Note: the PDK is modified. The flow below ran on ASAP7 with modified .lib files, in which the cells' delays, pin capacitances and power were randomly rescaled. The results are therefore not those of the original ASAP7. The other PDK files (.lef, .gds, wire RC) are unchanged.

<file path="config.mk">
export PLATFORM = asap7
export DESIGN_NAME = wb_uart_bridge
export DESIGN_NICKNAME = d
export VERILOG_FILES = /design/src/rtl/wb_uart_bridge_pkg.sv /design/src/rtl/wb_uart_bridge_txq.sv /design/src/rtl/wb_uart_bridge.sv
export SDC_FILE = /design/constraint.sdc
export NUM_CORES = 1
export LEC_CHECK = 0
export ABC_AREA = 1
export BUFFER_PORTS_ARGS = -buffer_cell BUFx2_ASAP7_75t_R
export CELL_PAD_IN_SITES_DETAIL_PLACEMENT = 0
export CELL_PAD_IN_SITES_GLOBAL_PLACEMENT = 1
export CORE_MARGIN = 1.5
export CORE_UTILIZATION = 50
export CORNER = TC
export CTS_BUF_LIST = BUFx4_ASAP7_75t_R BUFx8_ASAP7_75t_R BUFx16f_ASAP7_75t_R
export DETAILED_ROUTE_END_ITERATION = 16
export PLACE_DENSITY_LB_ADDON = 0.1
export SYNTH_ARGS = -nofsm -noshare
export SYNTH_HDL_FRONTEND = slang
export SYNTH_HIERARCHICAL = 1
export SYNTH_MINIMUM_KEEP_SIZE = 0
export SYNTH_SLANG_ARGS = --single-unit
export TC_NLDM_LIB_FILES = /design/modified/asap7sc7p5t_AO_RVT_TT_nldm_211120.lib /design/modified/asap7sc7p5t_INVBUF_RVT_TT_nldm_220122.lib /design/modified/asap7sc7p5t_OA_RVT_TT_nldm_211120.lib /design/modified/asap7sc7p5t_SIMPLE_RVT_TT_nldm_211120.lib /design/modified/asap7sc7p5t_SEQ_RVT_TT_nldm_220123.lib
</file>
<file path="constraint.sdc">
# times in ps, capacitances in fF
create_clock -name clk -period 1470 [get_ports clk]
set_input_delay 294 -clock clk [delete_from_list [all_inputs] [get_ports clk]]
set_output_delay 294 -clock clk [all_outputs]
set_load 5 [all_outputs]
</file>
<file path="src/rtl/wb_uart_bridge_pkg.sv">
// Shared constants, state encoding and byte helpers for the UART-to-Wishbone bridge.
// The WB_BRIDGE_CKSUM_EN macro adds the CKSUM state to the encoding.
package wb_uart_bridge_pkg;

  localparam logic [7:0] OP_WRITE    = 8'h57;
  localparam logic [7:0] OP_READ     = 8'h52;
  localparam logic [7:0] RSP_OK_DEF  = 8'h4B;
  localparam logic [7:0] RSP_TMO_DEF = 8'hEE;
  localparam logic [7:0] RSP_BAD_DEF = 8'h3F;

  localparam int TXQ_DEPTH = 5;

  localparam logic [2:0] ST_IDLE_C  = 3'd0;
  localparam logic [2:0] ST_ADDR_C  = 3'd1;
  localparam logic [2:0] ST_DATA_C  = 3'd2;
  localparam logic [2:0] ST_CKSUM_C = 3'd3;
  localparam logic [2:0] ST_BUS_C   = 3'd4;
  localparam logic [2:0] ST_RESP_C  = 3'd5;

  typedef enum logic [2:0] {
    ST_IDLE  = ST_IDLE_C,
    ST_ADDR  = ST_ADDR_C,
    ST_DATA  = ST_DATA_C,
`ifdef WB_BRIDGE_CKSUM_EN
    ST_CKSUM = ST_CKSUM_C,
`endif
    ST_BUS   = ST_BUS_C,
    ST_RESP  = ST_RESP_C
  } state_e;

  typedef logic [TXQ_DEPTH-1:0][7:0] txq_bytes_t;

  function automatic logic [7:0] sat_inc8(input logic [7:0] v);
    return (v == 8'hFF) ? 8'hFF : v + 8'd1;
  endfunction

  // XOR of the first n bytes of a reply image
  function automatic logic [7:0] xor_bytes(input txq_bytes_t b, input logic [2:0] n);
    logic [7:0] x;
    x = 8'h00;
    for (int i = 0; i < TXQ_DEPTH; i++) begin
      if (i < int'(n)) begin
        x = x ^ b[i];
      end else begin
        x = x;
      end
    end
    return x;
  endfunction

endpackage

</file>
<file path="src/rtl/wb_uart_bridge_txq.sv">
// Reply byte queue: parallel-loaded by the bridge FSM, drains one byte at a time
// through the transmitter's tx_en / tx_busy / tx_done handshake.
module wb_uart_bridge_txq
  import wb_uart_bridge_pkg::*;
(
  input  logic       clk,
  input  logic       rstn,
  input  logic       load_i,
  input  txq_bytes_t load_data_i,
  input  logic [2:0] load_cnt_i,
  input  logic       tx_busy_i,
  input  logic       tx_done_i,
  output logic       tx_en_o,
  output logic [7:0] tx_data_o,
  output logic       empty_o
);

  txq_bytes_t buf_q, buf_d;
  logic [2:0] cnt_q, cnt_d;
  logic [2:0] rd_q, rd_d;
  logic       wait_q, wait_d;
  logic       tx_en_q, tx_en_d;
  logic [7:0] tx_data_q, tx_data_d;
  logic       empty_q, empty_d;

  // Queue state register
  always_ff @(posedge clk or negedge rstn) begin
    if (!rstn) begin
      buf_q     <= '0;
      cnt_q     <= 3'd0;
      rd_q      <= 3'd0;
      wait_q    <= 1'b0;
      tx_en_q   <= 1'b0;
      tx_data_q <= 8'h00;
      empty_q   <= 1'b1;
    end else begin
      buf_q     <= buf_d;
      cnt_q     <= cnt_d;
      rd_q      <= rd_d;
      wait_q    <= wait_d;
      tx_en_q   <= tx_en_d;
      tx_data_q <= tx_data_d;
      empty_q   <= empty_d;
    end
  end

  // A byte stays counted until its tx_done, so empty means fully sent
  always_comb begin
    buf_d     = buf_q;
    cnt_d     = cnt_q;
    rd_d      = rd_q;
    wait_d    = wait_q;
    tx_data_d = tx_data_q;
    tx_en_d   = 1'b0;
    if (load_i) begin
      buf_d  = load_data_i;
      cnt_d  = load_cnt_i;
      rd_d   = 3'd0;
      wait_d = 1'b0;
    end else if (wait_q) begin
      if (tx_done_i) begin
        wait_d = 1'b0;
        cnt_d  = cnt_q - 3'd1;
        rd_d   = rd_q + 3'd1;
      end else begin
        wait_d = 1'b1;
      end
    end else if ((cnt_q != 3'd0) && !tx_busy_i) begin
      tx_en_d   = 1'b1;
      tx_data_d = buf_q[rd_q];
      wait_d    = 1'b1;
    end else begin
      tx_en_d = 1'b0;
    end
    empty_d = (cnt_d == 3'd0);
  end

  assign tx_en_o   = tx_en_q;
  assign tx_data_o = tx_data_q;
  assign empty_o   = empty_q;

endmodule

</file>
<file path="src/rtl/wb_uart_bridge.sv">
// Host-driven Wishbone initiator: parses UART command frames, runs one bus cycle, replies via tx.
// Optional trailing XOR checksums on commands and replies with `define WB_BRIDGE_CKSUM_EN.
module wb_uart_bridge
  import wb_uart_bridge_pkg::*;
#(
  parameter int         TIMEOUT_CYCLES = 1024,
  parameter logic [7:0] RSP_OK         = RSP_OK_DEF,
  parameter logic [7:0] RSP_TMO        = RSP_TMO_DEF,
  parameter logic [7:0] RSP_BAD        = RSP_BAD_DEF
) (
  input  logic        clk,
  input  logic        rstn,
  input  logic        rx_done,
  input  logic [7:0]  rx_data,
  input  logic        tx_busy,
  input  logic        tx_done,
  output logic        tx_en,
  output logic [7:0]  tx_data,
  output logic        STB,
  output logic        WE,
  output logic [31:0] ADDR,
  output logic [31:0] DAT_O,
  input  logic [31:0] DAT_I,
  input  logic        ACK,
  output logic        busy,
  output logic [7:0]  err_cnt
);

  localparam int TW = $clog2(TIMEOUT_CYCLES + 1);
  localparam logic [TW-1:0] TMO_LAST = TW'(TIMEOUT_CYCLES - 1);

  state_e        state_q, state_d;
  logic          is_wr_q, is_wr_d;
  logic [1:0]    byte_cnt_q, byte_cnt_d;
  logic [31:0]   addr_q, addr_d;
  logic [31:0]   wdat_q, wdat_d;
  logic          stb_q, stb_d;
  logic          we_q, we_d;
  logic [TW-1:0] tmo_cnt_q, tmo_cnt_d;
  logic [7:0]    err_q, err_d;
  logic [7:0]    cks_q, cks_d;
  logic          busy_q, busy_d;

  logic          start_bus_s;
  logic          reply_bad_s;
  logic          q_load_s;
  txq_bytes_t    q_data_s;
  logic [2:0]    q_cnt_s;
  logic          q_empty_s;

  // FSM and datapath registers; STB falls with rstn even mid-cycle
  always_ff @(posedge clk or negedge rstn) begin
    if (!rstn) begin
      state_q    <= ST_IDLE;
      is_wr_q    <= 1'b0;
      byte_cnt_q <= 2'd0;
      addr_q     <= 32'h0;
      wdat_q     <= 32'h0;
      stb_q      <= 1'b0;
      we_q       <= 1'b0;
      tmo_cnt_q  <= '0;
      err_q      <= 8'h00;
      cks_q      <= 8'h00;
      busy_q     <= 1'b0;
    end else begin
      state_q    <= state_d;
      is_wr_q    <= is_wr_d;
      byte_cnt_q <= byte_cnt_d;
      addr_q     <= addr_d;
      wdat_q     <= wdat_d;
      stb_q      <= stb_d;
      we_q       <= we_d;
      tmo_cnt_q  <= tmo_cnt_d;
      err_q      <= err_d;
      cks_q      <= cks_d;
      busy_q     <= busy_d;
    end
  end

  // Next-state, field shifters, bus timeout and reply assembly
  always_comb begin
    state_d     = state_q;
    is_wr_d     = is_wr_q;
    byte_cnt_d  = byte_cnt_q;
    addr_d      = addr_q;
    wdat_d      = wdat_q;
    stb_d       = stb_q;
    we_d        = we_q;
    tmo_cnt_d   = tmo_cnt_q;
    err_d       = err_q;
    cks_d       = cks_q;
    start_bus_s = 1'b0;
    reply_bad_s = 1'b0;
    q_load_s    = 1'b0;
    q_data_s    = '0;
    q_cnt_s     = 3'd0;

    case (state_q)
      ST_IDLE: begin
        if (rx_done) begin
          if ((rx_data == OP_WRITE) || (rx_data == OP_READ)) begin
            is_wr_d    = (rx_data == OP_WRITE);
            byte_cnt_d = 2'd0;
            cks_d      = rx_data;
            state_d    = ST_ADDR;
          end else begin
            reply_bad_s = 1'b1;
          end
        end else begin
          state_d = ST_IDLE;
        end
      end
      ST_ADDR: begin
        if (rx_done) begin
          addr_d     = {addr_q[23:0], rx_data};
          cks_d      = cks_q ^ rx_data;
          byte_cnt_d = byte_cnt_q + 2'd1;
          if (byte_cnt_q == 2'd3) begin
            if (is_wr_q) begin
              state_d = ST_DATA;
            end else begin
`ifdef WB_BRIDGE_CKSUM_EN
              state_d = ST_CKSUM;
`else
              start_bus_s = 1'b1;
`endif
            end
          end else begin
            state_d = ST_ADDR;
          end
        end else begin
          state_d = ST_ADDR;
        end
      end
      ST_DATA: begin
        if (rx_done) begin
          wdat_d     = {wdat_q[23:0], rx_data};
          cks_d      = cks_q ^ rx_data;
          byte_cnt_d = byte_cnt_q + 2'd1;
          if (byte_cnt_q == 2'd3) begin
`ifdef WB_BRIDGE_CKSUM_EN
            state_d = ST_CKSUM;
`else
            start_bus_s = 1'b1;
`endif
          end else begin
            state_d = ST_DATA;
          end
        end else begin
          state_d = ST_DATA;
        end
      end
`ifdef WB_BRIDGE_CKSUM_EN
      ST_CKSUM: begin
        if (rx_done) begin
          if (rx_data == cks_q) begin
            start_bus_s = 1'b1;
          end else begin
            reply_bad_s = 1'b1;
          end
        end else begin
          state_d = ST_CKSUM;
        end
      end
`endif
      ST_BUS: begin
        // ACK takes priority over a timeout expiring in the same cycle
        if (ACK && stb_q) begin
          stb_d    = 1'b0;
          we_d     = 1'b0;
          q_load_s = 1'b1;
          if (is_wr_q) begin
            q_data_s[0] = RSP_OK;
            q_cnt_s     = 3'd1;
          end else begin
            q_data_s[0] = DAT_I[31:24];
            q_data_s[1] = DAT_I[23:16];
            q_data_s[2] = DAT_I[15:8];
            q_data_s[3] = DAT_I[7:0];
            q_cnt_s     = 3'd4;
          end
          state_d = ST_RESP;
        end else if (tmo_cnt_q == TMO_LAST) begin
          stb_d       = 1'b0;
          we_d        = 1'b0;
          err_d       = sat_inc8(err_q);
          q_load_s    = 1'b1;
          q_data_s[0] = RSP_TMO;
          q_cnt_s     = 3'd1;
          state_d     = ST_RESP;
        end else begin
          tmo_cnt_d = tmo_cnt_q + TW'(1);
        end
      end
      ST_RESP: begin
        if (q_empty_s) begin
          state_d = ST_IDLE;
        end else begin
          state_d = ST_RESP;
        end
      end
      default: begin
        state_d = ST_IDLE;
        stb_d   = 1'b0;
        we_d    = 1'b0;
      end
    endcase

    if (start_bus_s) begin
      state_d   = ST_BUS;
      stb_d     = 1'b1;
      we_d      = is_wr_q;
      tmo_cnt_d = '0;
    end else begin
      tmo_cnt_d = tmo_cnt_d;
    end

    if (reply_bad_s) begin
      err_d       = sat_inc8(err_q);
      q_load_s    = 1'b1;
      q_data_s[0] = RSP_BAD;
      q_cnt_s     = 3'd1;
      state_d     = ST_RESP;
    end else begin
      err_d = err_d;
    end

`ifdef WB_BRIDGE_CKSUM_EN
    if (q_load_s) begin
      q_data_s[q_cnt_s] = xor_bytes(q_data_s, q_cnt_s);
      q_cnt_s           = q_cnt_s + 3'd1;
    end else begin
      q_cnt_s = 3'd0;
    end
`endif

    busy_d = (state_d != ST_IDLE);
  end

  wb_uart_bridge_txq u_txq (
    .clk         (clk),
    .rstn        (rstn),
    .load_i      (q_load_s),
    .load_data_i (q_data_s),
    .load_cnt_i  (q_cnt_s),
    .tx_busy_i   (tx_busy),
    .tx_done_i   (tx_done),
    .tx_en_o     (tx_en),
    .tx_data_o   (tx_data),
    .empty_o     (q_empty_s)
  );

  assign STB     = stb_q;
  assign WE      = we_q;
  assign ADDR    = addr_q;
  assign DAT_O   = wdat_q;
  assign busy    = busy_q;
  assign err_cnt = err_q;

endmodule

</file>
<file path="asap7_excerpts/config.mk">
# From asap7/config.mk (excerpt)
# The design's config.mk overrides what is set with ?=.
export DONT_USE_CELLS          = *x1p*_ASAP7* *xp*_ASAP7*
export DONT_USE_CELLS          += SDF* ICG*
export MIN_ROUTING_LAYER       ?= M2
export MIN_CLK_ROUTING_LAYER   ?= M4
export MAX_ROUTING_LAYER       ?= M7
</file>
<file path="asap7_excerpts/tech.lef">
# From asap7/lef/asap7_tech_1x_201209.lef (excerpt)
LAYER M1
  TYPE ROUTING ;
  DIRECTION VERTICAL ;
  PITCH 0.036 ;
  WIDTH 0.018 ;
END M1
LAYER M2
  TYPE ROUTING ;
  DIRECTION HORIZONTAL ;
  WIDTH 0.018 ;
  PITCH 0.045 0.036 ;
END M2
LAYER M3
  TYPE ROUTING ;
  DIRECTION VERTICAL ;
  PITCH 0.036 ;
  WIDTH 0.018 ;
END M3
LAYER M4
  TYPE ROUTING ;
  DIRECTION HORIZONTAL ;
  PITCH 0.048 ;
  WIDTH 0.024 ;
END M4
LAYER M5
  TYPE ROUTING ;
  DIRECTION VERTICAL ;
  PITCH 0.048 ;
  WIDTH 0.024 ;
END M5
LAYER M6
  TYPE ROUTING ;
  DIRECTION HORIZONTAL ;
  PITCH 0.064 ;
  WIDTH 0.032 ;
END M6
LAYER M7
  TYPE ROUTING ;
  DIRECTION VERTICAL ;
  PITCH 0.064 ;
  WIDTH 0.032 ;
  TYPE ROUTING ;
  DIRECTION VERTICAL ;
END M7
# From asap7/lef/asap7sc7p5t_28_R_1x_220121a.lef (excerpt)
SITE asap7sc7p5t
  CLASS CORE ;
  SIZE 0.054 BY 0.270 ;
END asap7sc7p5t
</file>
<file path="asap7_excerpts/setRC.tcl">
# From asap7/setRC.tcl (excerpt)
# kohm/um and fF/um, for estimates until the routed wires are extracted.
set_layer_rc -layer M2 -resistance 4.62311E-02 -capacitance 1.84542E-01
set_layer_rc -layer M3 -resistance 3.63251E-02 -capacitance 1.53955E-01
set_layer_rc -layer M4 -resistance 2.03083E-02 -capacitance 1.89434E-01
set_layer_rc -layer M5 -resistance 1.93005E-02 -capacitance 1.71593E-01
set_layer_rc -layer M6 -resistance 1.18619E-02 -capacitance 1.76146E-01
set_layer_rc -layer M7 -resistance 1.25311E-02 -capacitance 1.47030E-01
set_wire_rc -signal -resistance 3.23151E-02 -capacitance 1.73323E-01
set_wire_rc -clock -resistance 5.13971E-02 -capacitance 1.44549E-01
</file>
<file path="asap7_excerpts/modified/cells.lib">
/* Modified .lib (not the original ASAP7 values) */
/* An excerpt, not the whole library; the values are the modified ones that the flow read. Cells:
   for some kinds of gate, the type with the most total area after synthesis of the first run. It
   also covers part of the worst setup path after layout of the first run. Some of that path's arcs
   have their delay table, with only the index points near the path's slews and loads. The other
   tables are samples, cut to their first index points. Units and nominal conditions, the same in
   each file, are given once. Other cells, attributes and tables are omitted. */
/* /design/modified/asap7sc7p5t_AO_RVT_TT_nldm_211120.lib (modified) */
library (asap7sc7p5t_AO_RVT_TT_nldm_211120) {
  delay_model : table_lookup;
  capacitive_load_unit (1,ff);
  leakage_power_unit : "1pW";
  time_unit : "1ps";
  voltage_unit : "1V";
  input_threshold_pct_fall : 50;
  input_threshold_pct_rise : 50;
  nom_voltage : 0.7;
  output_threshold_pct_fall : 50;
  output_threshold_pct_rise : 50;
  slew_lower_threshold_pct_fall : 10;
  slew_lower_threshold_pct_rise : 10;
  slew_upper_threshold_pct_fall : 90;
  slew_upper_threshold_pct_rise : 90;
  lu_table_template (delay_template_7x7_x1) {
    variable_1 : input_net_transition;
    variable_2 : total_output_net_capacitance;
  }
  power_lut_template (power_template_7x7_x1) {
    variable_1 : input_transition_time;
    variable_2 : total_output_net_capacitance;
  }
  cell (AO21x1_ASAP7_75t_R) {
    area : 0.08748;
    leakage_power () {
      value : 241.453;
    }
    pin (Y) {
      direction : output;
      function : "(A1 * A2) + (B)";
      max_capacitance : 46.08;
      timing () {
        related_pin : "A1";
        timing_sense : positive_unate;
        timing_type : combinational;
        cell_rise (delay_template_7x7_x1) {
          index_1 ("5, 10, 20");
          index_2 ("0.72, 1.44");
          values ( \
            "29.7864, 35.6328", \
            "31.7657, 37.6091", \
            "35.4012, 41.2509" \
          );
        }
      }
      internal_power () {
        related_pin : "B";
        when : "(!A1 * !A2)";
        rise_power (power_template_7x7_x1) {
          index_1 ("5, 10");
          index_2 ("0.72, 1.44");
          values ( \
            "0.114211, 0.118792", \
            "0.109511, 0.113833" \
          );
        }
      }
    }
    pin (A1) {
      direction : input;
      capacitance : 0.556025;
    }
    pin (A2) {
      direction : input;
      capacitance : 0.57002;
    }
    pin (B) {
      direction : input;
      capacitance : 0.570737;
    }
  }
}
/* /design/modified/asap7sc7p5t_INVBUF_RVT_TT_nldm_220122.lib (modified) */
library (asap7sc7p5t_INVBUF_RVT_TT_nldm_211120) {
  lu_table_template (delay_template_7x7_x1) {
    variable_1 : input_net_transition;
    variable_2 : total_output_net_capacitance;
  }
  cell (BUFx2_ASAP7_75t_R) {
    area : 0.0729;
    leakage_power () {
      value : 276.945;
    }
    pin (Y) {
      direction : output;
      function : "A";
      max_capacitance : 92.16;
      timing () {
        related_pin : "A";
        timing_sense : positive_unate;
        timing_type : combinational;
        cell_rise (delay_template_7x7_x1) {
          index_1 ("40, 80, 160");
          index_2 ("2.88, 5.76, 11.52");
          values ( \
            "59.5968, 71.276, 93.4596", \
            "73.897, 85.6608, 107.964", \
            "93.062, 105.018, 127.374" \
          );
        }
      }
    }
    pin (A) {
      direction : input;
      capacitance : 0.68922;
    }
  }
  cell (INVx1_ASAP7_75t_R) {
    area : 0.04374;
    leakage_power () {
      value : 67.5296;
    }
    pin (Y) {
      direction : output;
      function : "!A";
      max_capacitance : 46.08;
      timing () {
        related_pin : "A";
        timing_sense : negative_unate;
        timing_type : combinational;
        cell_rise (delay_template_7x7_x1) {
          index_1 ("40, 80, 160");
          index_2 ("1.44, 2.88");
          values ( \
            "25.2523, 34.448", \
            "34.3104, 47.2637", \
            "46.7317, 64.7344" \
          );
        }
      }
    }
    pin (A) {
      direction : input;
      capacitance : 0.706718;
    }
  }
}
/* /design/modified/asap7sc7p5t_OA_RVT_TT_nldm_211120.lib (modified) */
library (asap7sc7p5t_OA_RVT_TT_nldm_211120) {
  lu_table_template (delay_template_7x7_x1) {
    variable_1 : input_net_transition;
    variable_2 : total_output_net_capacitance;
  }
  cell (OAI21x1_ASAP7_75t_R) {
    area : 0.11664;
    leakage_power () {
      value : 177.908;
    }
    pin (Y) {
      direction : output;
      function : "(!A1 * !A2) + (!B)";
      max_capacitance : 46.08;
      timing () {
        related_pin : "A1";
        timing_sense : negative_unate;
        timing_type : combinational;
        cell_rise (delay_template_7x7_x1) {
          index_1 ("5, 10");
          index_2 ("0.72, 1.44, 2.88");
          values ( \
            "16.1173, 20.563, 29.386", \
            "18.4838, 22.9741, 31.8529" \
          );
        }
      }
    }
    pin (A1) {
      direction : input;
      capacitance : 1.36825;
    }
    pin (A2) {
      direction : input;
      capacitance : 1.17157;
    }
    pin (B) {
      direction : input;
      capacitance : 1.53835;
    }
  }
}
/* /design/modified/asap7sc7p5t_SIMPLE_RVT_TT_nldm_211120.lib (modified) */
library (asap7sc7p5t_SIMPLE_RVT_TT_nldm_211120) {
  lu_table_template (delay_template_7x7_x1) {
    variable_1 : input_net_transition;
    variable_2 : total_output_net_capacitance;
  }
  power_lut_template (power_template_7x7_x1) {
    variable_1 : input_transition_time;
    variable_2 : total_output_net_capacitance;
  }
  cell (AND3x1_ASAP7_75t_R) {
    area : 0.08748;
    leakage_power () {
      value : 164.239;
    }
    pin (Y) {
      direction : output;
      function : "(A * B * C)";
      max_capacitance : 46.08;
      timing () {
        related_pin : "A";
        timing_sense : positive_unate;
        timing_type : combinational;
        cell_rise (delay_template_7x7_x1) {
          index_1 ("5, 10");
          index_2 ("0.72, 1.44, 2.88");
          values ( \
            "28.2551, 33.1344, 41.4789", \
            "29.9267, 34.867, 43.1157" \
          );
        }
      }
      internal_power () {
        related_pin : "C";
        rise_power (power_template_7x7_x1) {
          index_1 ("5, 10");
          index_2 ("0.72, 1.44");
          values ( \
            "0.125956, 0.131451", \
            "0.121814, 0.127057" \
          );
        }
      }
    }
    pin (A) {
      direction : input;
      capacitance : 0.737194;
    }
    pin (B) {
      direction : input;
      capacitance : 0.691269;
    }
    pin (C) {
      direction : input;
      capacitance : 0.690362;
    }
  }
  cell (NAND2x1_ASAP7_75t_R) {
    area : 0.08748;
    leakage_power () {
      value : 194.332;
    }
    pin (Y) {
      direction : output;
      function : "(!A) + (!B)";
      max_capacitance : 46.08;
      timing () {
        related_pin : "A";
        timing_sense : negative_unate;
        timing_type : combinational;
        cell_rise (delay_template_7x7_x1) {
          index_1 ("5, 10, 20");
          index_2 ("0.72, 1.44");
          values ( \
            "14.7355, 18.9446", \
            "17.1713, 21.5187", \
            "22.366, 26.6314" \
          );
        }
      }
    }
    pin (A) {
      direction : input;
      capacitance : 1.26743;
    }
    pin (B) {
      direction : input;
      capacitance : 1.26762;
    }
  }
  cell (NOR2x1_ASAP7_75t_R) {
    area : 0.08748;
    leakage_power () {
      value : 91.9103;
    }
    pin (Y) {
      direction : output;
      function : "(!A * !B)";
      max_capacitance : 46.08;
      timing () {
        related_pin : "A";
        timing_sense : negative_unate;
        timing_type : combinational;
        cell_rise (delay_template_7x7_x1) {
          index_1 ("5, 10, 20");
          index_2 ("0.72, 1.44, 2.88");
          values ( \
            "18.8022, 24.4861, 35.6834", \
            "21.8483, 27.577, 38.8326", \
            "26.6847, 33.0593, 44.3752" \
          );
        }
      }
    }
    pin (A) {
      direction : input;
      capacitance : 1.2517;
    }
    pin (B) {
      direction : input;
      capacitance : 1.27147;
    }
  }
  cell (OR4x1_ASAP7_75t_R) {
    area : 0.10206;
    leakage_power () {
      value : 151.006;
    }
    pin (Y) {
      direction : output;
      function : "(A) + (B) + (C) + (D)";
      max_capacitance : 46.08;
      timing () {
        related_pin : "A";
        timing_sense : positive_unate;
        timing_type : combinational;
        cell_rise (delay_template_7x7_x1) {
          index_1 ("5, 10");
          index_2 ("0.72, 1.44");
          values ( \
            "19.435, 23.8496", \
            "21.8756, 26.2693" \
          );
        }
      }
    }
    pin (A) {
      direction : input;
      capacitance : 0.596175;
    }
    pin (B) {
      direction : input;
      capacitance : 0.551855;
    }
    pin (C) {
      direction : input;
      capacitance : 0.547777;
    }
    pin (D) {
      direction : input;
      capacitance : 0.567232;
    }
  }
  cell (TIEHIx1_ASAP7_75t_R) {
    area : 0.04374;
    leakage_power () {
      value : 1.12235;
    }
    pin (H) {
      direction : output;
      function : "1";
    }
  }
  cell (XOR2x2_ASAP7_75t_R) {
    area : 0.16038;
    leakage_power () {
      value : 303.905;
    }
    pin (Y) {
      direction : output;
      function : "(A * !B) + (!A * B)";
      max_capacitance : 92.16;
      timing () {
        related_pin : "A";
        timing_sense : positive_unate;
        timing_type : combinational;
        when : "!B";
        cell_rise (delay_template_7x7_x1) {
          index_1 ("5, 10, 20");
          index_2 ("1.44, 2.88");
          values ( \
            "30.4605, 35.6264", \
            "32.0556, 37.218", \
            "35.0133, 40.1517" \
          );
        }
      }
    }
    pin (A) {
      direction : input;
      capacitance : 0.79192;
    }
    pin (B) {
      direction : input;
      capacitance : 0.835947;
    }
  }
}
/* /design/modified/asap7sc7p5t_SEQ_RVT_TT_nldm_220123.lib (modified) */
library (asap7sc7p5t_SEQ_RVT_TT_nldm_220123) {
  lu_table_template (delay_template_7x7) {
    variable_1 : input_net_transition;
    variable_2 : total_output_net_capacitance;
  }
  power_lut_template (passive_power_template_7x1) {
    variable_1 : input_transition_time;
  }
  cell (DFFASRHQNx1_ASAP7_75t_R) {
    area : 0.37908;
    leakage_power () {
      value : 525.17;
    }
    pin (QN) {
      direction : output;
      function : "IQN";
      max_capacitance : 46.08;
      timing () {
        related_pin : "CLK";
        timing_sense : non_unate;
        timing_type : rising_edge;
        cell_fall (delay_template_7x7) {
          index_1 ("20, 40, 80");
          index_2 ("2.88, 5.76, 11.52");
          values ( \
            "140.274, 166.331, 208.276", \
            "151.269, 177.334, 219.309", \
            "167.218, 193.29, 235.272" \
          );
        }
      }
    }
    pin (CLK) {
      direction : input;
      capacitance : 0.421238;
      internal_power () {
        when : "(!D * !RESETN * !SETN * !QN)";
        rise_power (passive_power_template_7x1) {
          index_1 ("5, 10");
          values ( \
            "0.226962, 0.224492" \
          );
        }
      }
    }
    pin (D) {
      direction : input;
      capacitance : 0.511128;
    }
    pin (RESETN) {
      direction : input;
      capacitance : 0.673209;
    }
    pin (SETN) {
      direction : input;
      capacitance : 0.9823;
    }
    ff (IQN,IQNN) {
      clear : "!SETN";
      clocked_on : "CLK";
      next_state : "!D";
      preset : "!RESETN";
    }
  }
}
</file>
(results with the modified .lib)
# Word-level counts from Yosys, hierarchy flattened
# Cells that the tools add are included.
dict set report op_classes {
  n_bitwise 2
  n_addsub 5
  muxes 70
  eq_ne 17
  magnitude_cmp 1
  n_reduce_logical 25
}
# cell count
set op_table {}
lappend op_table {{two-way mux 8 bit} 10}
lappend op_table {{two-way mux 3 bit} 22}
lappend op_table {{two-way mux 24 bit} 2}
lappend op_table {{two-way mux 11 bit} 4}
lappend op_table {{two-way mux 32 bit} 1}
lappend op_table {{binary-select mux 8 bit (select 3 bit)} 1}
lappend op_table {{two-way mux 1 bit} 23}
lappend op_table {{equality test 8 x 7 -> 1 bit (second input constant)} 2}
lappend op_table {{one-hot mux 3 bit (5 select lines)} 1}
lappend op_table {{AND reduction 3 bit} 4}
lappend op_table {{nonzero test 2 bit} 6}
lappend op_table {{adder 11 x 1 -> 11 bit (second input constant)} 1}
lappend op_table {{equality test 11 x 10 -> 1 bit (second input constant)} 1}
lappend op_table {{!= test 2 bit (second input constant)} 5}
lappend op_table {{adder 8 x 1 -> 8 bit (second input constant)} 1}
lappend op_table {{equality test 8 bit (second input constant)} 1}
lappend op_table {{AND reduction 2 bit} 4}
lappend op_table {{equality test 3 bit (second input constant)} 2}
lappend op_table {{logical NOT 3 bit} 2}
lappend op_table {{two-way mux 2 bit} 3}
lappend op_table {{nonzero test 3 bit} 2}
lappend op_table {{< comparator 3 x 4 -> 1 bit (second input constant)} 1}
lappend op_table {{!= test 2 x 1 -> 1 bit (second input constant)} 2}
lappend op_table {{!= test 4 bit (second input constant)} 1}
lappend op_table {{15 further kinds} 18}
dict set report word_totals {
  inputBits 46
  register_bits 141
  output_inout_bits 84
  word_cells 140
}

# Depth between registers and ports, before layout
# Gate-level depths: netlist of the first run.
dict set report depth {
  word_depth 8
  mapped_depth 14
  ltp_nobuf 11
}

# Modules after synthesis
# Netlist of the first run, hierarchy kept.
# module seq_area_each_um2 instances area_each_um2 cells_per_inst
set modules_own_cells {}
lappend modules_own_cells {wb_uart_bridge 34.875 1 71.048 528}
lappend modules_own_cells {wb_uart_bridge_txq 21.608 1 43.565 299}

# Worst setup path after synthesis of the first run
# OpenSTA, ideal clock, no wires.
dict set report synth_timing {
  path_kind {input -> register}
  from {input rx_done}
  to {register u_txq.tx_data_q[0] (netlist: u_txq/tx_data_o[0])}
  arrival_time_ps 845.6
  slack_ps 577.5
  setup_time_ps 46.9
  stages 12
  n_path_buf 4
  required_ps 1423.1
  path_cell_list {BUFx2 AND3x1 NAND2x2 OAI21x1 BUFx6f INVx3 AND2x2 AND3x4 BUFx6f BUFx12f NOR2x2 AOI21x1}
}
dict set report synth_via {
  elab_chain_len 5
}
# element line_no
set synth_rtl {}
lappend synth_rtl {{start: declaration} wb_uart_bridge.sv:13} ;# input logic rx_done,
lappend synth_rtl {{two-way mux 1 bit} wb_uart_bridge.sv:100} ;# if (rx_done) begin
lappend synth_rtl {{two-way mux 1 bit} wb_uart_bridge.sv:98} ;# case (state_q)
lappend synth_rtl {{two-way mux 1 bit} wb_uart_bridge.sv:218} ;# if (reply_bad_s) begin
lappend synth_rtl {{named net q_load_s} wb_uart_bridge.sv:46} ;# logic q_load_s;
lappend synth_rtl {{inverter 1 bit (no line)} n/a}
lappend synth_rtl {{AND reduction 3 bit (no line)} n/a}
lappend synth_rtl {{end signal: assignment} wb_uart_bridge_txq.sv:42} ;# tx_data_q <= tx_data_d;
lappend synth_rtl {{end: declaration} wb_uart_bridge_txq.sv:23} ;# logic [7:0] tx_data_q, tx_data_d;
# The timed path passes the listed nets, and every way through them passes these cells.
# A chain may end at the register's enable or synchronous reset.

# Worst setup path after layout of the first run
dict set report layout_timing {
  from {register err_q[0] (netlist: err_cnt[0])}
  to {output err_cnt[0]}
}
# element line_no
set layout_rtl {}
lappend layout_rtl {{start: declaration} wb_uart_bridge.sv:40} ;# logic [7:0] err_q, err_d;
lappend layout_rtl {{start signal: assignment} wb_uart_bridge.sv:74} ;# err_q <= err_d;
lappend layout_rtl {{end: declaration} wb_uart_bridge.sv:26} ;# output logic [7:0] err_cnt
# No word-level cell between the ends.

# Use of the excerpt's cells after synthesis of the first run
# lib_cell count total_area_um2
set synth_cell_usage {}
lappend synth_cell_usage {DFFASRHQNx1 149 56.483}
lappend synth_cell_usage {AO21x1 118 10.323}
lappend synth_cell_usage {AND3x1 99 8.661}
lappend synth_cell_usage {NOR2x1 75 6.561}
lappend synth_cell_usage {NAND2x1 58 5.074}
lappend synth_cell_usage {INVx1 115 5.030}
lappend synth_cell_usage {OAI21x1 28 3.266}
lappend synth_cell_usage {BUFx2 29 2.114}
lappend synth_cell_usage {XOR2x2 8 1.283}
lappend synth_cell_usage {OR4x1 5 0.510}
lappend synth_cell_usage {TIEHIx1 2 0.087}
lappend synth_cell_usage {{other types (25)} 141 15.222}
lappend synth_cell_usage {total 827 114.613}

# Cell delays on the worst setup path of the routed design of the first run
# Loads are pin plus wire capacitance. Wire resistance can move a delay away from a plain table lookup.
dict set report layout_launch {
  path_kind {register -> output}
  launch_clock_arrival_ps 255.9
}
# lib_cell arc edge_in_out wire_delay_in_ps in_slew_ps load_fF cell_delay_ps t_out_ps
set layout_path_arcs {}
lappend layout_path_arcs {DFFASRHQNx1 {CLK to QN} {rise to fall} 0.0 36.0 4.57 164.1 420.1}
lappend layout_path_arcs {INVx1 {A to Y} {fall to rise} 0.2 99.8 2.24 45.2 465.5}
lappend layout_path_arcs {BUFx2 {A to Y} {rise to rise} 0.1 53.7 5.22 73.7 539.2}
dict set report layout_capture {
  arrival_time_ps 539.9
  required_ps 1176.0
  slack_ps 636.1
}

(results with the modified .lib)
==> flow_metrics.env, run 1 <==
export IMPL_synth_top_cell_by_area="DFFASRHQNx1"
export IMPL_num_rows=55
export IMPL_drt_pre_antenna_iters=3
export IMPL_stdcell_area_sq_um=138
export IMPL_final_nets=1139
export IMPL_synth_top_area_share=0.493
export IMPL_first_iter_violations=265
export IMPL_slew_headroom=0.0664
export IMPL_fin_hold_ws_ps=20.8
export IMPL_htree_levels=4
export IMPL_dp_hpwl_um=1550
export IMPL_post_cts_setup_buffers=0
export IMPL_slowest_delay_ps=164
export IMPL_ys_types=36
export IMPL_yosysSeqAreaShare=0.493
export IMPL_grt_max_degree=78
export IMPL_cpMaxStageDelayCell="DFFASRHQNx1"
export IMPL_switchingPower_mw=0.258
export IMPL_ctsResizeCount=0
export IMPL_setup_tns_ps=0
export IMPL_num_io_pins=130
export IMPL_slew_violations=0
export IMPL_crit_buf_inv=2
export IMPL_n_fill_cell=1324
export IMPL_ys_flop_type="DFFASRHQNx1"
export IMPL_synth_area_sq_um=115
export IMPL_cts_buffers=17
export IMPL_vias=7641
export IMPL_synth_seq_cells=149
export IMPL_clkPwrFrac=0.270
export IMPL_tightest_slew_ps=299
export IMPL_path_delay_family="flip-flops"
export IMPL_layout_drive_gt1_share=0.244
export IMPL_grt_busiest_layer="M2"
export IMPL_gp_congestion=0.535
export IMPL_rrSetupSlack_ps=687
export IMPL_grt_total_usage=0.0820
export IMPL_cts_tree="built"
export IMPL_die_y_um=18.1
export IMPL_fin_skew_ps=20.8
export IMPL_clockBufferDepth=2
export IMPL_ys_top_cells_by_area="DFFASRHQNx1 (49%), AO21x1 (9.0%), AND3x1 (7.6%)"
export IMPL_wl_per_cell_um=1.79
export IMPL_placed_area_sq_um=130
export IMPL_start_kind="flip-flop"
export IMPL_grt_pass1_vias=6983
export IMPL_p_leak_nw=178
export IMPL_gr_usage_m2=0.199
export IMPL_grt_use_m3=0.155
export IMPL_dieArea_sq_um=329
export IMPL_p_per_area_nw_per_um2=4200
export IMPL_cts_root_buf="BUFx4"
export IMPL_die_w_um=18.1
export IMPL_critPathKind="reg -> out"
export IMPL_m4_usage=0.0226
export IMPL_syn2layout_area_growth_pct=20.4
export IMPL_cp_max_fo=4
export IMPL_wirelength_um=2170
export IMPL_finalCritPeriodShare=0.567
export IMPL_cts_hold_buf=0
export IMPL_setup_viol=0
export IMPL_setup_slack_ps=636
export IMPL_hold_viol_final=0
export IMPL_multi_input_area_sq_um=47.4
export IMPL_maxCapViolations=0
export IMPL_p_sw_frac=0.445
export IMPL_n_antenna_cell=0
export IMPL_period_minus_slack_ps=834
export IMPL_synth_warnings=33
export IMPL_routed_via_density=6.28
export IMPL_hp_class="in -> async"
export IMPL_drc=0
export IMPL_cts_sinks=149
export IMPL_crit_chain="INVx1 > BUFx2"
export IMPL_core_area_sq_um=225
export IMPL_port_buffers=129
export IMPL_crit_arrival_ps=540
export IMPL_dpl_worst_slack_ps=472
export IMPL_synthCells=827
export IMPL_p_int_mw=0.322
export IMPL_rsz0062_at_grt="false"
export IMPL_seqCellArea_sq_um=56.5
export IMPL_clock_latency_ps=256
export IMPL_comb_power_share=0.464
export IMPL_seq_power_share=0.266
export IMPL_peakVddDrop_mv=2.00
export IMPL_critPathRequiredTime_ps=1176
export IMPL_syn_area_per_cell_sq_um=0.139
export IMPL_ant_nets=0
export IMPL_cp_end_kind="output port"
export IMPL_ys_async_sr_fraction=1.00
export IMPL_clkTransAtPathRegs_ps=36
export IMPL_grt_overflow_total=0
export IMPL_final_core_util=0.615
export IMPL_grt_pass1_wl_um=3490
export IMPL_status="finished clean"
export IMPL_start_util=0.510
export IMPL_fmax_ghz=1.20
[path summary, 6_finish.rpt]
check                                        from                       to  cells past startpoint
hold reg to reg            err_cnt[5]$_DFFE_PN0P_   err_cnt[5]$_DFFE_PN0P_                      1
setup reg to reg             state_q[2]$_DFF_PN0_  u_txq/empty_o$_DFF_PN1_                     10
min in group clk                       rx_data[1]      ADDR[1]$_DFFE_PN0P_                      2
max in group asynchronous                    rstn      ADDR[8]$_DFFE_PN0P_                      2
hold / removal                               rstn   err_cnt[7]$_DFFE_PN0P_                      1
setup / recovery           err_cnt[0]$_DFFE_PN0P_               err_cnt[0]                      2
[cell type report]
class | count | share of cell area
flip-flops and latches | 149 | 0.409
multi-input cells | 500 | 0.344
repair buffers | 138 | 0.0754
tie cells | 158 | 0.0501
clock buffers | 22 | 0.0495
inverters | 129 | 0.0430
well taps | 110 | 0.0232
clock inverters | 10 | 0.00591
[kinds of logic (layout without fill, tap and decap cells)]
family / Yosys count / after routing / synth area share
simple gates: 309 / 309 / 0.248
compound gates: 183 / 183 / 0.155
buf+inv: 175 / 299 / 0.0921
flops: 149 / 149 / 0.493
xor+xnor: 8 / 8 / 0.0112
other cells: 3 / 158 / 0.00114
[cell usage after synthesis, types with 9 or more instances]
library cell and number:
NOR2x2 9, AND2x2 44, NAND2x1 58, NOR2x1 75, AO21x1 118, INVx2 11
DFFASRHQNx1 149, BUFx2 29, INVx1 115, AND3x1 99, OAI21x1 28, AOI21x1 18
OA21x2 9
[flip-flops by register name, summed over array words and instances, names as in the netlist, 2 cells and up]
| signal | count |
|---|---|
| u_txq/cnt_q | 3 |
| byte_cnt_q | 2 |
| DAT_O | 32 |
| tmo_cnt_q | 11 |
| u_txq/tx_data_o | 8 |
| u_txq/buf_q | 40 |
| ADDR | 32 |
| state_q | 3 |
| err_cnt | 8 |
| u_txq/rd_q | 3 |
[power by group through the flow]
stage	registers [mW]	clock network (mW)	logic, mW
final	0.154	0.157	0.269
after global routing	0.156	0.162	0.284
after CTS	0.154	0.158	0.272
after detailed placement	0.157	0	0.271
after global placement	0.157	0	0.270
after floorplan	0.153	0	0.242
[metrics by stage]
stage / instances / total power, mW
global route: 1216 / 0.602
global placement: 1184 / 0.427
floorplan: 982 / 0.395
finish: 1216 / 0.579
CTS: 1216 / 0.584
detailed placement: 1184 / 0.428
[layout by cell type (no fill, tap or decap), types with 3 or more instances in the layout]
cell type and n:
TIELOx1 9, NOR2x2 9, INVx2 14, OAI21x1 28, AOI21x1 18, BUFx3 7, BUFx16f 21, INVx1 115
BUFx2 128, OA21x2 9, INVx3 4, NAND3x1 3, AO21x2 5, AND2x2 44, OR3x1 4, AO21x1 118
NOR2x1 75, DFFASRHQNx1 149, XOR2x2 8, AND3x1 99, OR4x1 5, TIEHIx1 149, NAND2x1 58, NAND2x2 5
[metal layers]
metal  share of wire  wire length, um
M2              0.40              875
M6                 0                0
M7                 0                0
M3              0.48             1040
M4             0.070              153
M5             0.047              103
(Power assumes the default switching activity.)
==> inputs of run 2 (changes only) <==
--- a/config.mk
+++ b/config.mk
@@ -10,7 +10,7 @@
 export CELL_PAD_IN_SITES_DETAIL_PLACEMENT = 0
 export CELL_PAD_IN_SITES_GLOBAL_PLACEMENT = 1
 export CORE_MARGIN = 1.5
-export CORE_UTILIZATION = 50
+export CORE_UTILIZATION = 46
 export CORNER = TC
 export CTS_BUF_LIST = BUFx4_ASAP7_75t_R BUFx8_ASAP7_75t_R BUFx16f_ASAP7_75t_R
 export DETAILED_ROUTE_END_ITERATION = 16
==> constraint.sdc (replaced) <==
# times in ps, capacitances in fF
create_clock -name clk -period 810 [get_ports clk]
set_input_delay 162 -clock clk [delete_from_list [all_inputs] [get_ports clk]]
set_output_delay 162 -clock clk [all_outputs]
set_load 5 [all_outputs]
(results with the modified .lib)
==> flow_metrics.env, run 2 (same netlist as run 1, synthesis figures left out) <==
export IMPL_status="finished clean"
export IMPL_crit_path_end="u_txq/empty_o$_DFF_PN1_"
export IMPL_vias=8039
export IMPL_final_cells=1304
export IMPL_setup_viol=0
export IMPL_slew_violations=0
export IMPL_r2r_cells=12
export IMPL_core_area_sq_um=247
export IMPL_p_sw_frac=0.455
export IMPL_critPathRequiredTime_ps=1022
export IMPL_grt_pass1_wl_um=3670
export IMPL_maxCapViolations=0
export IMPL_largest_reg_flops=40
export IMPL_startpoint="tmo_cnt_q[0]$_DFFE_PN0P_"
export IMPL_critPathKind="reg -> reg"
export IMPL_seq_power_share=0.270
export IMPL_post_cts_setup_buffers=0
export IMPL_layout_drive_gt1_share=0.295
export IMPL_grt_total_usage=0.0805
export IMPL_final_common_cell="BUFx2"
export IMPL_setup_slack_ps=65.5
export IMPL_syn2layout_area_growth_pct=25.8
export IMPL_holdPathStages=4
export IMPL_cts_buffers=17
export IMPL_wirelength_um=2290
export IMPL_drc=0
export IMPL_port_buffers=129
export IMPL_dp_cells=1193
export IMPL_rsz0062_at_grt="false"
export IMPL_peakVddDrop_mv=3.31
export IMPL_fin_skew_ps=16.1
export IMPL_period_minus_slack_ps=744
export IMPL_clock_latency_ps=250
export IMPL_cts_hold_buf=78
export IMPL_cp_common_cell="AND2x2"
export IMPL_p_total_mw=1.04
export IMPL_drt_pre_antenna_iters=3
export IMPL_dpl_worst_slack_ps=52.7
export IMPL_start_kind="flip-flop"
export IMPL_hold_viol_final=0
export IMPL_cts_root_buf="BUFx4"
export IMPL_slowest_delay_ps=142
export IMPL_dieArea_sq_um=353
export IMPL_wl_m4_um=150
export IMPL_most_common_layout_cells="BUFx2 (206), DFFASRHQNx1 (149), TIEHIx1 (149)"
export IMPL_grt_overflow_total=0
export IMPL_start_util=0.464
export IMPL_r2r_start="tmo_cnt_q[0]$_DFFE_PN0P_"
export IMPL_n_antenna_cell=0
export IMPL_die_w_um=18.8
export IMPL_routed_via_density=6.16
export IMPL_largest_register="u_txq/buf_q"
export IMPL_grt_max_degree=85
export IMPL_ant_nets=0
export IMPL_cts_tree="built"
export IMPL_dp_hpwl_um=1560
export IMPL_finalCritPeriodShare=0.919
export IMPL_comb_power_share=0.481
export IMPL_clkTransAtPathRegs_ps=35
export IMPL_cp_max_fo=79
export IMPL_cp_end_kind="flip-flop"
export IMPL_p_int_mw=0.565
export IMPL_cts_sinks=149
export IMPL_htree_levels=4
export IMPL_rr_endpoint="u_txq/empty_o$_DFF_PN1_"
export IMPL_tightest_slew_ps=260
export IMPL_cpMaxStageDelayCell="DFFASRHQNx1"
export IMPL_wl_m2_um=940
export IMPL_gp_congestion=0.530
export IMPL_final_nets=1221
export IMPL_num_io_pins=130
export IMPL_p_leak_nw=188
export IMPL_fin_hold_ws_ps=7.54
export IMPL_hp_class="in -> reg"
export IMPL_top_layer="M5"
export IMPL_clkPwrFrac=0.248
export IMPL_switchingPower_mw=0.472
export IMPL_p_per_area_nw_per_um2=7200
export IMPL_grt_pass1_vias=7308
export IMPL_wl_per_cell_um=1.76
export IMPL_num_rows=58
export IMPL_final_core_util=0.584
export IMPL_stdcell_area_sq_um=144
export IMPL_m3_wirelength_um=1090
export IMPL_rrSetupSlack_ps=66
export IMPL_crit_chain="INVx2 > AND2x4 > AND2x2 > AND2x2 > AOI21x1 > OAI21x1 > BUFx24 > AND2x2 > AND2x2 > AOI21x1 > AND2x2 > AND2x2"
export IMPL_clockBufferDepth=2
export IMPL_setup_tns_ps=0
export IMPL_slew_headroom=0.189
export IMPL_die_y_um=18.8
export IMPL_placed_area_sq_um=131
export IMPL_crit_arrival_ps=957
export IMPL_fmax_ghz=1.34
export IMPL_first_iter_violations=196
==> run 2: critical path: cells and delay by family (launching register included) <==
kind | cells | cell delay, ps
simple gates | 7 | 265
compound gates | 3 | 136
buf+inv | 2 | 143
flops | 1 | 142
==> run 2: worst min path at each step <==
| stage | from | slack [ps] | endpoint |
|---|---|---|---|
| 3_3_place_gp | err_cnt[5]$_DFFE_PN0P_ | 114 | err_cnt[5]$_DFFE_PN0P_ |
| 2_1_floorplan | rstn | 110 | u_txq/empty_o$_DFF_PN1_ |
| 3_5_place_dp | tmo_cnt_q[9]$_DFFE_PN0P_ | 115 | tmo_cnt_q[9]$_DFFE_PN0P_ |
| 4_1_cts | rx_data[6] | 0.5 | DAT_O[6]$_DFFE_PN0P_ |
| 5_1_grt | rx_data[7] | 0.3 | DAT_O[7]$_DFFE_PN0P_ |
| 6_report | rx_data[1] | 8 | DAT_O[1]$_DFFE_PN0P_ |
==> run 2: layout make-up <==
class,instances,area [sq um]
multi-input combinational,500,47.4
timing repair buffer,220,16.9
inverter,129,5.93
tap,116,3.38
sequential,149,56.5
clock inverter,14,1.57
clock buffer,18,5.55
tie,158,6.91
fill,1422,103
==> run 2: power by group through the flow <==
| stage | logic, mW | registers, mW | clock network [mW] |
|---|---|---|---|
| 5_1_grt | 0.526 | 0.285 | 0.270 |
| 3_5_place_dp | 0.495 | 0.286 | 0 |
| 3_3_place_gp | 0.493 | 0.286 | 0 |
| 4_1_cts | 0.503 | 0.281 | 0.261 |
| 2_1_floorplan | 0.440 | 0.277 | 0 |
| 6_report | 0.500 | 0.281 | 0.258 |
==> run 2: routing by layer <==
metal,up-vias,GRT usage
M3,388,0.150
M4,104,0.0234
M1,3164,-
M5,0,0.0269
M7,-,0
M2,4383,0.197
M6,0,0
==> inputs of run 3 (changes only) <==
==> constraint.sdc (replaced) <==
# times in ps, capacitances in fF
create_clock -name clk -period 740 [get_ports clk]
set_input_delay 185 -clock clk [delete_from_list [all_inputs] [get_ports clk]]
set_output_delay 185 -clock clk [all_outputs]
set_load 5 [all_outputs]
(results with the modified .lib)
==> flow_metrics.env, run 3 (same netlist as run 1, synthesis figures left out) <==
export IMPL_clock_latency_ps=251
export IMPL_cts_buffers=17
export IMPL_crit_arrival_ps=526
export IMPL_clkTransAtPathRegs_ps=36
export IMPL_routed_via_density=6.19
export IMPL_port_buffers=129
export IMPL_grt_max_degree=83
export IMPL_htree_levels=4
export IMPL_wl_per_cell_um=1.77
export IMPL_start_kind="flip-flop"
export IMPL_die_w_um=18.8
export IMPL_rrSetupSlack_ps=47
export IMPL_dp_cells=1202
export IMPL_final_common_cell="BUFx2"
export IMPL_period_minus_slack_ps=711
export IMPL_dieArea_sq_um=353
export IMPL_cp_max_fo=4
export IMPL_gp_congestion=0.532
export IMPL_syn2layout_area_growth_pct=25.1
export IMPL_rr_endpoint="u_txq/buf_q[1]$_DFFE_PN0P_"
export IMPL_fmax_ghz=1.41
export IMPL_cts_sinks=149
export IMPL_r2r_cells=10
export IMPL_core_area_sq_um=247
export IMPL_hold_viol_final=0
export IMPL_slew_violations=0
export IMPL_holdPathEnd="u_txq/tx_en_o$_DFF_PN0_"
export IMPL_setup_tns_ps=0
export IMPL_p_leak_nw=189
export IMPL_most_common_layout_cells="BUFx2 (168), DFFASRHQNx1 (149), TIEHIx1 (149)"
export IMPL_final_cells=1277
export IMPL_clockBufferDepth=2
export IMPL_n_antenna_cell=0
export IMPL_setup_viol=0
export IMPL_maxCapViolations=0
export IMPL_finalCritPeriodShare=0.960
export IMPL_tightest_slew_ps=246
export IMPL_placed_area_sq_um=133
export IMPL_min_from="tx_busy"
export IMPL_critPathKind="reg -> out"
export IMPL_p_per_area_nw_per_um2=8050
export IMPL_fin_skew_ps=16.1
export IMPL_num_rows=58
export IMPL_grt_pass1_vias=7223
export IMPL_layout_drive_gt1_share=0.283
export IMPL_hp_class="in -> reg"
export IMPL_cts_tree="built"
export IMPL_rsz0062_at_grt="false"
export IMPL_drt_pre_antenna_iters=3
export IMPL_grt_total_usage=0.0784
export IMPL_start_util=0.464
export IMPL_r2r_start="tmo_cnt_q[0]$_DFFE_PN0P_"
export IMPL_wirelength_um=2260
export IMPL_num_io_pins=130
export IMPL_largest_register="u_txq/buf_q"
export IMPL_p_total_mw=1.15
export IMPL_peakVddDrop_mv=3.77
export IMPL_stdcell_area_sq_um=143
export IMPL_drc=0
export IMPL_grt_pass1_wl_um=3620
export IMPL_critPathRequiredTime_ps=555
export IMPL_largest_reg_flops=40
export IMPL_startpoint="err_cnt[0]$_DFFE_PN0P_"
export IMPL_dp_hpwl_um=1620
export IMPL_cp_end_kind="output port"
export IMPL_status="finished clean"
export IMPL_slew_headroom=0.230
export IMPL_grt_overflow_total=0
export IMPL_final_nets=1194
export IMPL_ant_nets=0
export IMPL_cts_root_buf="BUFx4"
export IMPL_die_y_um=18.8
export IMPL_holdPathStages=3
export IMPL_first_iter_violations=166
export IMPL_vias=7902
run 3: changes by cell type in the layout (fill, tap and decap cells not counted):
cell / previous run / this run
AND2x2: 44 / 41
AND2x4: 1 / 4
AND3x1: 99 / 98
AND3x4: 1 / 2
BUFx16f: 17 / 18
BUFx2: 206 / 168
BUFx24: 1 / 0
BUFx3: 9 / 14
BUFx6f: 2 / 9
INVx1: 116 / 112
INVx3: 6 / 4
INVx6: 1 / 4
INVx8: 0 / 2
run 3: power by group:
group,internal (mW),switching [mW]
Sequential,0.244,0.0637
Combinational,0.216,0.335
Clock,0.171,0.124
run 3: worst max-delay path: stages (launching register included):
cell	delay [ps]
DFFASRHQNx1	158
INVx1	43
BUFx2	73
run 3: layout make-up:
| class | instances | area (sq um) |
|---|---|---|
| Clock buffer | 19 | 5.88 |
| Clock inverter | 13 | 1.62 |
| Fill cell | 1427 | 104 |
| Inverter | 129 | 6.21 |
| Multi-Input combinational cell | 500 | 47.7 |
| Sequential cell | 149 | 56.5 |
| Tap cell | 116 | 3.38 |
| Tie cell | 158 | 6.91 |
| Timing Repair Buffer | 193 | 15.1 |
run 3: per-layer routing:
layer,vias up,global-route usage,wire length [um],share of wire
M7,-,0,0,0
M4,101,0.0222,161,0.071
M2,4312,0.189,913,0.40
M3,379,0.152,1090,0.48
M1,3110,-,-,-
M5,0,0.0230,93,0.041
M6,0,0,0,0
run 3: worst max-delay path by stage:
stage                                      to  slack [ps]  cells after the start
2_1_floorplan  u_txq/tx_data_o[0]$_DFFE_PN0P_         -21                     14
3_3_place_gp      u_txq/buf_q[27]$_DFFE_PN0P_           9                     11
3_5_place_dp      u_txq/buf_q[30]$_DFFE_PN0P_          -3                     11
4_1_cts                            err_cnt[0]          10                      2
5_1_grt                            err_cnt[0]          15                      2
6_report                           err_cnt[0]          29                      2
run 3: metrics by stage:
| stage | hold WS (ps) | setup WS (ps) | util |
|---|---|---|---|
| 2_1_floorplan | 111 | -20.8 | - |
| 3_5_place_dp | 115 | -2.67 | 0.537 |
| 3_3_place_gp | 115 | 8.55 | 0.537 |
| 4_1_cts | 0.922 | 9.63 | 0.579 |
| 6_report | 6.82 | 29.3 | 0.581 |
| 5_1_grt | 0.336 | 14.5 | 0.581 |
run 3: timing repair:
item	in CTS	in global routing
setup buffers	0	2
endpoints found under the setup margin	0	1
hold buffers	39	2
hold endpoints to repair	123	2
